===== config.mk =====
export PLATFORM = asap7
export DESIGN_NAME = glitch_cmd_rx
export DESIGN_NICKNAME = d
export VERILOG_FILES = /design/src/rtl/glitch_cmd_rx.sv
export SDC_FILE = /design/constraint.sdc
export NUM_CORES = 1
export LEC_CHECK = 0
export BUFFER_PORTS_ARGS = -buffer_cell BUFx2_ASAP7_75t_R
export CORE_MARGIN = 1.5
export CORE_UTILIZATION = 55
export CORNER = BC
export CTS_CLUSTER_DIAMETER = 50
export DETAILED_ROUTE_END_ITERATION = 12
export HOLD_SLACK_MARGIN = 15.0
export PLACE_DENSITY = 0.85
export SLEW_MARGIN = 20
export SYNTH_ARGS = -nofsm -noshare
export SYNTH_HDL_FRONTEND = slang
export SYNTH_SLANG_ARGS = --single-unit

===== constraint.sdc =====
# times in ps, capacitances in fF
create_clock -name clk -period 280 [get_ports clk]
set_input_delay 14 -clock clk [delete_from_list [all_inputs] [get_ports clk]]
set_output_delay 14 -clock clk [all_outputs]
set_load 3 [all_outputs]

===== src/rtl/glitch_cmd_rx.sv =====
// UART 8N1 command receiver: parses A5/CMD/DHI/DLO/WID/CHK frames into glitch delay and width.
// Outputs update 1 clk after the CHK stop-bit sample; no backpressure, the line is consumed at bit rate.
module glitch_cmd_rx #(
   parameter int CLKS_PER_BIT = 104,
   parameter int TIMEOUT_BITS = 20
) (
   input  logic        clk,
   input  logic        rst,
   input  logic        din,
   output logic        glitch_en,
   output logic [15:0] delay_out,
   output logic [7:0]  width_out,
   output logic        frame_err
);
   localparam int HALF_BIT = CLKS_PER_BIT / 2;
   localparam int TO_LIMIT = TIMEOUT_BITS * CLKS_PER_BIT;
   localparam int BCW      = $clog2(CLKS_PER_BIT + 1);
   localparam int TOW      = $clog2(TO_LIMIT + 1);
   localparam logic [7:0] SYNC_BYTE = 8'hA5;
   localparam logic [7:0] CMD_SET   = 8'h53;
   localparam logic [7:0] CMD_FIRE  = 8'h47;

   typedef enum logic [1:0] {RX_IDLE, RX_START, RX_DATA, RX_STOP} rx_state_t;
   typedef enum logic [2:0] {P_HUNT, P_CMD, P_DHI, P_DLO, P_WID, P_CHK} parse_state_t;

   logic           din_meta, din_sync;
   rx_state_t      rx_state, rx_next;
   logic [BCW-1:0] bit_cnt, bit_cnt_next;
   logic [2:0]     bit_idx, bit_idx_next;
   logic [7:0]     shift, shift_next;
   logic           byte_valid, stop_err;

   parse_state_t   p_state, p_next;
   logic [7:0]     cmd_q, dhi_q, dlo_q, wid_q;
   logic [7:0]     cmd_next, dhi_next, dlo_next, wid_next;
   logic [7:0]     chk_calc;
   logic [TOW-1:0] to_cnt, to_cnt_next;
   logic           timeout;
   logic           glitch_next, ferr_next;
   logic [15:0]    delay_next;
   logic [7:0]     width_next;

   // UART receive: start bit verified at half-bit, then full-bit spacing
   always_comb begin
      rx_next      = rx_state;
      bit_cnt_next = bit_cnt + BCW'(1);
      bit_idx_next = bit_idx;
      shift_next   = shift;
      byte_valid   = 1'b0;
      stop_err     = 1'b0;
      case (rx_state)
         RX_IDLE: begin
            bit_cnt_next = '0;
            if (!din_sync) rx_next = RX_START;
         end
         RX_START: begin
            if (bit_cnt == BCW'(HALF_BIT - 1)) begin
               bit_cnt_next = '0;
               bit_idx_next = 3'd0;
               rx_next      = din_sync ? RX_IDLE : RX_DATA;
            end
         end
         RX_DATA: begin
            if (bit_cnt == BCW'(CLKS_PER_BIT - 1)) begin
               bit_cnt_next = '0;
               shift_next   = {din_sync, shift[7:1]};
               bit_idx_next = bit_idx + 3'd1;
               if (bit_idx == 3'd7) rx_next = RX_STOP;
            end
         end
         RX_STOP: begin
            if (bit_cnt == BCW'(CLKS_PER_BIT - 1)) begin
               bit_cnt_next = '0;
               rx_next      = RX_IDLE;
               byte_valid   = din_sync;
               stop_err     = !din_sync;
            end
         end
         default: rx_next = RX_IDLE;
      endcase
   end

   assign chk_calc = cmd_q ^ dhi_q ^ dlo_q ^ wid_q;
   assign timeout  = (p_state != P_HUNT) && (rx_state == RX_IDLE) &&
                     (to_cnt == TOW'(TO_LIMIT - 1));

   // Frame parser; byte events and timeout are mutually exclusive (timeout needs RX idle)
   always_comb begin
      p_next      = p_state;
      cmd_next    = cmd_q;
      dhi_next    = dhi_q;
      dlo_next    = dlo_q;
      wid_next    = wid_q;
      delay_next  = delay_out;
      width_next  = width_out;
      glitch_next = 1'b0;
      ferr_next   = 1'b0;
      if (stop_err) begin
         p_next    = P_HUNT;
         ferr_next = 1'b1;
      end else if (byte_valid) begin
         case (p_state)
            P_HUNT: if (shift == SYNC_BYTE) p_next = P_CMD;
            P_CMD: begin
               if (shift == CMD_SET || shift == CMD_FIRE) begin
                  cmd_next = shift;
                  p_next   = P_DHI;
               end else begin
                  ferr_next = 1'b1;
                  p_next    = P_HUNT;
               end
            end
            P_DHI: begin dhi_next = shift; p_next = P_DLO; end
            P_DLO: begin dlo_next = shift; p_next = P_WID; end
            P_WID: begin wid_next = shift; p_next = P_CHK; end
            P_CHK: begin
               p_next = P_HUNT;
               if (shift == chk_calc) begin
                  delay_next  = {dhi_q, dlo_q};
                  width_next  = wid_q;
                  glitch_next = (cmd_q == CMD_FIRE);
               end else begin
                  ferr_next = 1'b1;
               end
            end
            default: p_next = P_HUNT;
         endcase
      end else if (timeout) begin
         p_next    = P_HUNT;
         ferr_next = 1'b1;
      end

      to_cnt_next = to_cnt;
      if (p_state == P_HUNT || byte_valid || stop_err || timeout)
         to_cnt_next = '0;
      else if (rx_state == RX_IDLE)
         to_cnt_next = to_cnt + TOW'(1);
   end

   always_ff @(posedge clk) begin
      if (rst) begin
         din_meta  <= 1'b1;
         din_sync  <= 1'b1;
         rx_state  <= RX_IDLE;
         bit_cnt   <= '0;
         bit_idx   <= 3'd0;
         shift     <= 8'h00;
         p_state   <= P_HUNT;
         cmd_q     <= 8'h00;
         dhi_q     <= 8'h00;
         dlo_q     <= 8'h00;
         wid_q     <= 8'h00;
         to_cnt    <= '0;
         glitch_en <= 1'b0;
         frame_err <= 1'b0;
         delay_out <= 16'h0000;
         width_out <= 8'h00;
      end else begin
         din_meta  <= din;
         din_sync  <= din_meta;
         rx_state  <= rx_next;
         bit_cnt   <= bit_cnt_next;
         bit_idx   <= bit_idx_next;
         shift     <= shift_next;
         p_state   <= p_next;
         cmd_q     <= cmd_next;
         dhi_q     <= dhi_next;
         dlo_q     <= dlo_next;
         wid_q     <= wid_next;
         to_cnt    <= to_cnt_next;
         glitch_en <= glitch_next;
         frame_err <= ferr_next;
         delay_out <= delay_next;
         width_out <= width_next;
      end
   end
endmodule


After elaboration in Yosys (flattened, before gate mapping)
Cells that the tools add are included.
- mux-type cells: 28
- eq/ne operators: 23
- $add $sub $neg: 3
- bitwise gates (word level): 7
- reduce and logical (&&, ||, !) cells: 25
- operator list (cell ; count):
    equality test 8 x 7 -> 1 bit (second input constant) ; 3
    XOR 8 bit ; 3
    case mux 7 bit (3 select lines) ; 1
    two-way mux 3 bit ; 5
    case mux 3 bit (5 select lines) ; 1
    two-way mux 2 bit ; 7
    two-way mux 7 bit ; 2
    adder 12 x 1 -> 12 bit (second input constant) ; 1
    equality test 12 bit (second input constant) ; 1
    AND reduction 3 bit ; 4
    inequality test 2 bit (second input constant) ; 5
    equality test 3 bit (second input constant) ; 3
    two-way mux 1 bit ; 9
    equality test 8 bit ; 1
    equality test 8 bit (second input constant) ; 1
    case mux 2 bit (4 select lines) ; 1
    AND reduction 4 bit ; 2
    adder 7 x 1 -> 7 bit (second input constant) ; 1
    equality test 7 x 6 -> 1 bit (second input constant) ; 1
    equality test 7 bit (second input constant) ; 1
    equality test 3 x 2 -> 1 bit (second input constant) ; 2
    case mux 3 bit (2 select lines) ; 1
    OR reduction 2 bit ; 3
    AND reduction 5 bit ; 1
    16 further kinds ; 26
- output and inout port bits: 26
- bits of input ports: 3
- bits in registers: 95

Depth between registers and ports, before layout
- depth in word-level cells: 8
- depth in mapped cells: 8
- mapped depth without buffers: 6

Least setup slack after synthesis
OpenSTA, ideal clock, no wires.
- path kind: register to register
- from: register bit_cnt[0]
- to: register delay_out[10]
- data arrival time: 225.2 ps
- buffers on the path: 1
- setup slack: 44.7 ps
- library setup time: 10.1 ps
- stages on the path, launching flop included: 8
- clock period less this slack: 235.3 ps
- required time: 269.9 ps
- cells stage by stage: DFFHQNx1 > NOR3x2 > AND5x2 > NAND2x2 > OR3x1 > BUFx2 > OR5x1 > OA211x2
- longest elaborated chain between the ends: 5
- elaborated cells on any way between the ends: 7
- ends and longest elaborated chain (what ; RTL line ; text):
    start: declaration ; 28 ; logic [BCW-1:0] bit_cnt, bit_cnt_next;
    start signal: assignment ; 162 ; bit_cnt <= bit_cnt_next;
    equality test 7 bit * ; 72 ; if (bit_cnt == BCW'(CLKS_PER_BIT - 1)) begin
    two-way mux 1 bit ; 72 ;
    two-way mux 1 bit ; 51 ; case (rx_state)
    NOT 1 bit (no line) ; -- ;
    AND reduction 4 bit (no line) * ; -- ;
    end signal: assignment ; 173 ; delay_out <= delay_next;
    end: declaration ; 11 ; output logic [15:0] delay_out,
Every way passes the cells marked *; elsewhere a longest branch is shown, timed or not.
A chain may end at the register's enable or synchronous reset.

Worst setup path in the final report
- from: register dlo_q[0]
- to: register delay_out[4]
- longest elaborated chain between the ends: 4
- ends and longest elaborated chain (what ; RTL line ; text):
    start: declaration ; 34 ; logic [7:0] cmd_q, dhi_q, dlo_q, wid_q;
    start signal: assignment ; 168 ; dlo_q <= dlo_next;
    XOR 8 bit (2 in series) ; 83 ; assign chk_calc = cmd_q ^ dhi_q ^ dlo_q ^ wid_q;
    equality test 8 bit ; 118 ; if (shift == chk_calc) begin
    AND reduction 4 bit (no line) ; -- ;
No other way between the ends.

==> flow_metrics.py <==
metrics = {
    "pwr": {
        "clkPwrFrac_pct": 40.6,
        "ir_drop_uv": 6490,
        "p_leak_nw": 48.6,
        "pwr-share-comb_pct": 1.6,
        "pwr-share-seq_pct": 57.8,
        "p_per_area_nw_per_um2": 12000,
        "internal-power_w": 0.000692,
        "power.net_switching_w": 0.000189,
        "switching_share_pct": 21.5,
    },
    "worst_setup_path": {
        "setup.worst_path.end_class": "register",
        "timing.reg2reg.setup_slack_ps": 31,
        "critPathSlowestCell": "AND4x2",
        "crit_path_cell_trace": "XNOR2x1, XNOR2x2, XNOR2x2, AND5x1, AND4x2, OA211x2",
        "path_class": "register to register",
        "cp.required_ps": 321,
        "critPathLaunchType": "register",
        "crit_top_cell": "XNOR2x2",
        "arrival_ps": 291,
        "crit_family": "simple AND/OR/NAND/NOR gates",
        "critPathMaxStageDelay_ps": 51,
        "critPathBufInv": 0,
        "crit_fanout": 24,
    },
    "clock_tree": {
        "cts_tree": "done",
        "clk_pin_slew_worst_paths_ps": 21,
        "clock-sinks": 95,
        "numCtsBuffers": 9,
        "cts_resized": 0,
        "cts_setup_buffers": 0,
        "htree_num_levels": 3,
        "clk_latency_ps": 49,
        "clk_path_buf_depth": 2,
        "clock-root-buffer": "BUFx4",
    },
    "sta": {
        "hold_violations": 0,
        "slew-limit-headroom_pct": 62.6,
        "holdWs_ps": 18.9,
        "finalCritPeriodShare_pct": 89.1,
        "slew_violations": 0,
        "layout_setup_ws_ps": 30.6,
        "period_minus_slack_ps": 249,
        "tightest_slew_ps": 120,
        "fin_setup_tns_ps": 0,
        "finalSetupViolations": 0,
        "rsz0062_at_grt": "false",
        "finClkSkew_ps": 3.29,
        "clock.fmax_ghz": 4.01,
    },
    "grt": {
        "grt_max_degree": 66,
        "grt_usage_pct": 7.21,
        "grt_pass1_vias": 4027,
        "overflow": 0,
        "grt_pass1_wl_mm": 1.88,
    },
    "die": {
        "coreArea_um2": 120,
        "boundaryPins": 29,
        "fp.dieH_um": 14.1,
        "start_util_pct": 56.8,
        "fp.dieW_um": 14.1,
        "fp-row-count": 40,
        "die_area_um2": 200,
    },
    "route": {
        "drc_errors": 0,
        "vias": 4436,
        "viasPerCell": 7.22,
        "dr.pass1.iters": 4,
        "wire_per_inst_um": 1.86,
        "drt-initial-drc-count": 130,
        "ant_nets": 0,
        "wl_mm": 1.14,
    },
    "synthesis": {
        "ys_warn_count": 1,
        "yosys_register_bits": 95,
        "synth_area_leaders": "DFFHQNx1 41%, OA211x2 10%, NAND2x1 7.0%, OR5x1 5.0%, INVx1 4.7%",
        "synth_cells": 506,
        "synth_cell_type_count": 30,
        "ys_seq_area_share_pct": 40.6,
        "yosysTopAreaCell": "DFFHQNx1",
        "syn-cell-area_um2": 68.2,
        "synth.top_cell.area_share_pct": 40.6,
        "avgSynthCellArea_um2": 0.135,
        "synth_nets": 509,
    },
    "worst_hold_path": {
        "hp-class": "input pin to register",
    },
    "final_layout": {
        "final_cell_mix": "95 x DFFHQNx1, 73 x INVx1, 60 x OA211x2, 55 x NAND2x1, 36 x BUFx2",
        "fin_area_um2": 73.3,
        "finish.net_count": 533,
        "final_common_cell": "DFFHQNx1",
        "area_growth_pct": 7.35,
        "num_antenna_cells": 0,
        "final_cells": 614,
        "drive_above_1_share_pct": 33.1,
    },
    "placement": {
        "hpwl_um": 822,
        "dp_cells": 591,
        "placed_area_um2": 70.6,
        "port_buffers": 28,
        "place_congestion": 0.569,
        "pre_cts_ws_ps": 32.6,
    },
    "flow_run": {
        "max_cap_violations": 0,
    },
    "run_status": {
        "status": "finished clean",
    },
}
-- final cells by class --
cell class                      instances  area (um2)
Tap cell                               80        2.33
Clock inverter                          3       0.248
Clock buffer                           12        1.82
Sequential cell                        95        27.7
Multi-Input combinational cell        307        34.6
Timing Repair Buffer                   44        3.32
Fill cell                             559        46.9
Inverter                               73        3.19
-- power groups by stage --
stage / combinational (W) / clock (W) / sequential, W
after floorplan: 0.0000124 / 0 / 0.000530
after global placement: 0.0000122 / 0 / 0.000530
after detailed placement: 0.0000123 / 0 / 0.000530
after CTS: 0.0000145 / 0.000359 / 0.000509
after global routing: 0.0000153 / 0.000376 / 0.000509
final: 0.0000145 / 0.000358 / 0.000509
-- Yosys cell counts --
cell       n
AOI21x1    4
AND4x1     8
INVx1     73
XNOR2x2   19
NOR3x1     3
OAI21x1    5
BUFx6f     6
OA21x2     6
OR5x1     29
AND5x1     4
BUFx3      1
NAND2x2    1
OR4x1      9
OR3x1     15
NOR2x1     7
NOR3x2     1
DFFHQNx1  95
XOR2x2    10
AND5x2     1
NAND2x1   55
AND4x2     1
OR4x2      1
OA211x2   60
OA31x2     1
AND3x1    25
AND2x2     9
OR2x2      8
AO21x1     8
BUFx2     24
XNOR2x1   17
-- worst reg2reg max path, stage by stage, from the launching register on --
cell,delay [ps]
DFFHQNx1,50
XNOR2x1,22
XNOR2x2,29
XNOR2x2,22
AND5x1,32
AND4x2,51
OA211x2,35
-- what timing repair did --
item,4_1_cts,5_1_grt
hold endpoints to repair,14,0
endpoints found under the setup margin,0,0
hold buffers,8,0
-- flip-flops by register name, indices dropped and copies added, names as in the netlist --
name and flops:
shift 8, rx_state 2, wid_q 8, cmd_q 8, dhi_q 8, din_meta 1
din_sync 1, bit_cnt 7, glitch_en 1, bit_idx 3, to_cnt 12, width_out 8
p_state 3, frame_err 1, delay_out 16, dlo_q 8
-- worst paths after layout --
path,startpoint,to,cells past startpoint
setup reg to reg,dlo_q[0],delay_out[4],6
hold reg to reg,din_meta,din_sync,1
hold / removal,rst,bit_cnt[5],5
setup / recovery,dlo_q[0],delay_out[4],6
-- through the flow --
step / utilization [%] / total power, W
2_1_floorplan: - / 0.000542
3_3_place_gp: 58.8 / 0.000542
3_5_place_dp: 58.8 / 0.000543
4_1_cts: 61.0 / 0.000882
5_1_grt: 61.0 / 0.000901
6_report: 61.0 / 0.000882
-- cells by family after synthesis --
kind of cell / Yosys count / synth area share (%)
buf+inv: 104 / 8.65
flops: 95 / 40.6
xor+xnor: 46 / 11.2
compound gates: 84 / 14.0
simple gates: 177 / 25.6
-- layer usage --
layer  track usage (%)  routed length (um)  up-vias  share of wire (%)
M7                   0                   0        -                  0
M6                   0                   0        0                  0
M5                1.76                  18        0                1.6
M4                2.26                  94       25                8.3
M3                14.7                 590      200                 52
M2                16.4                 435     2449                 38
M1                   -                   -     1762                  -
Power figures use the tool's default switching activity.
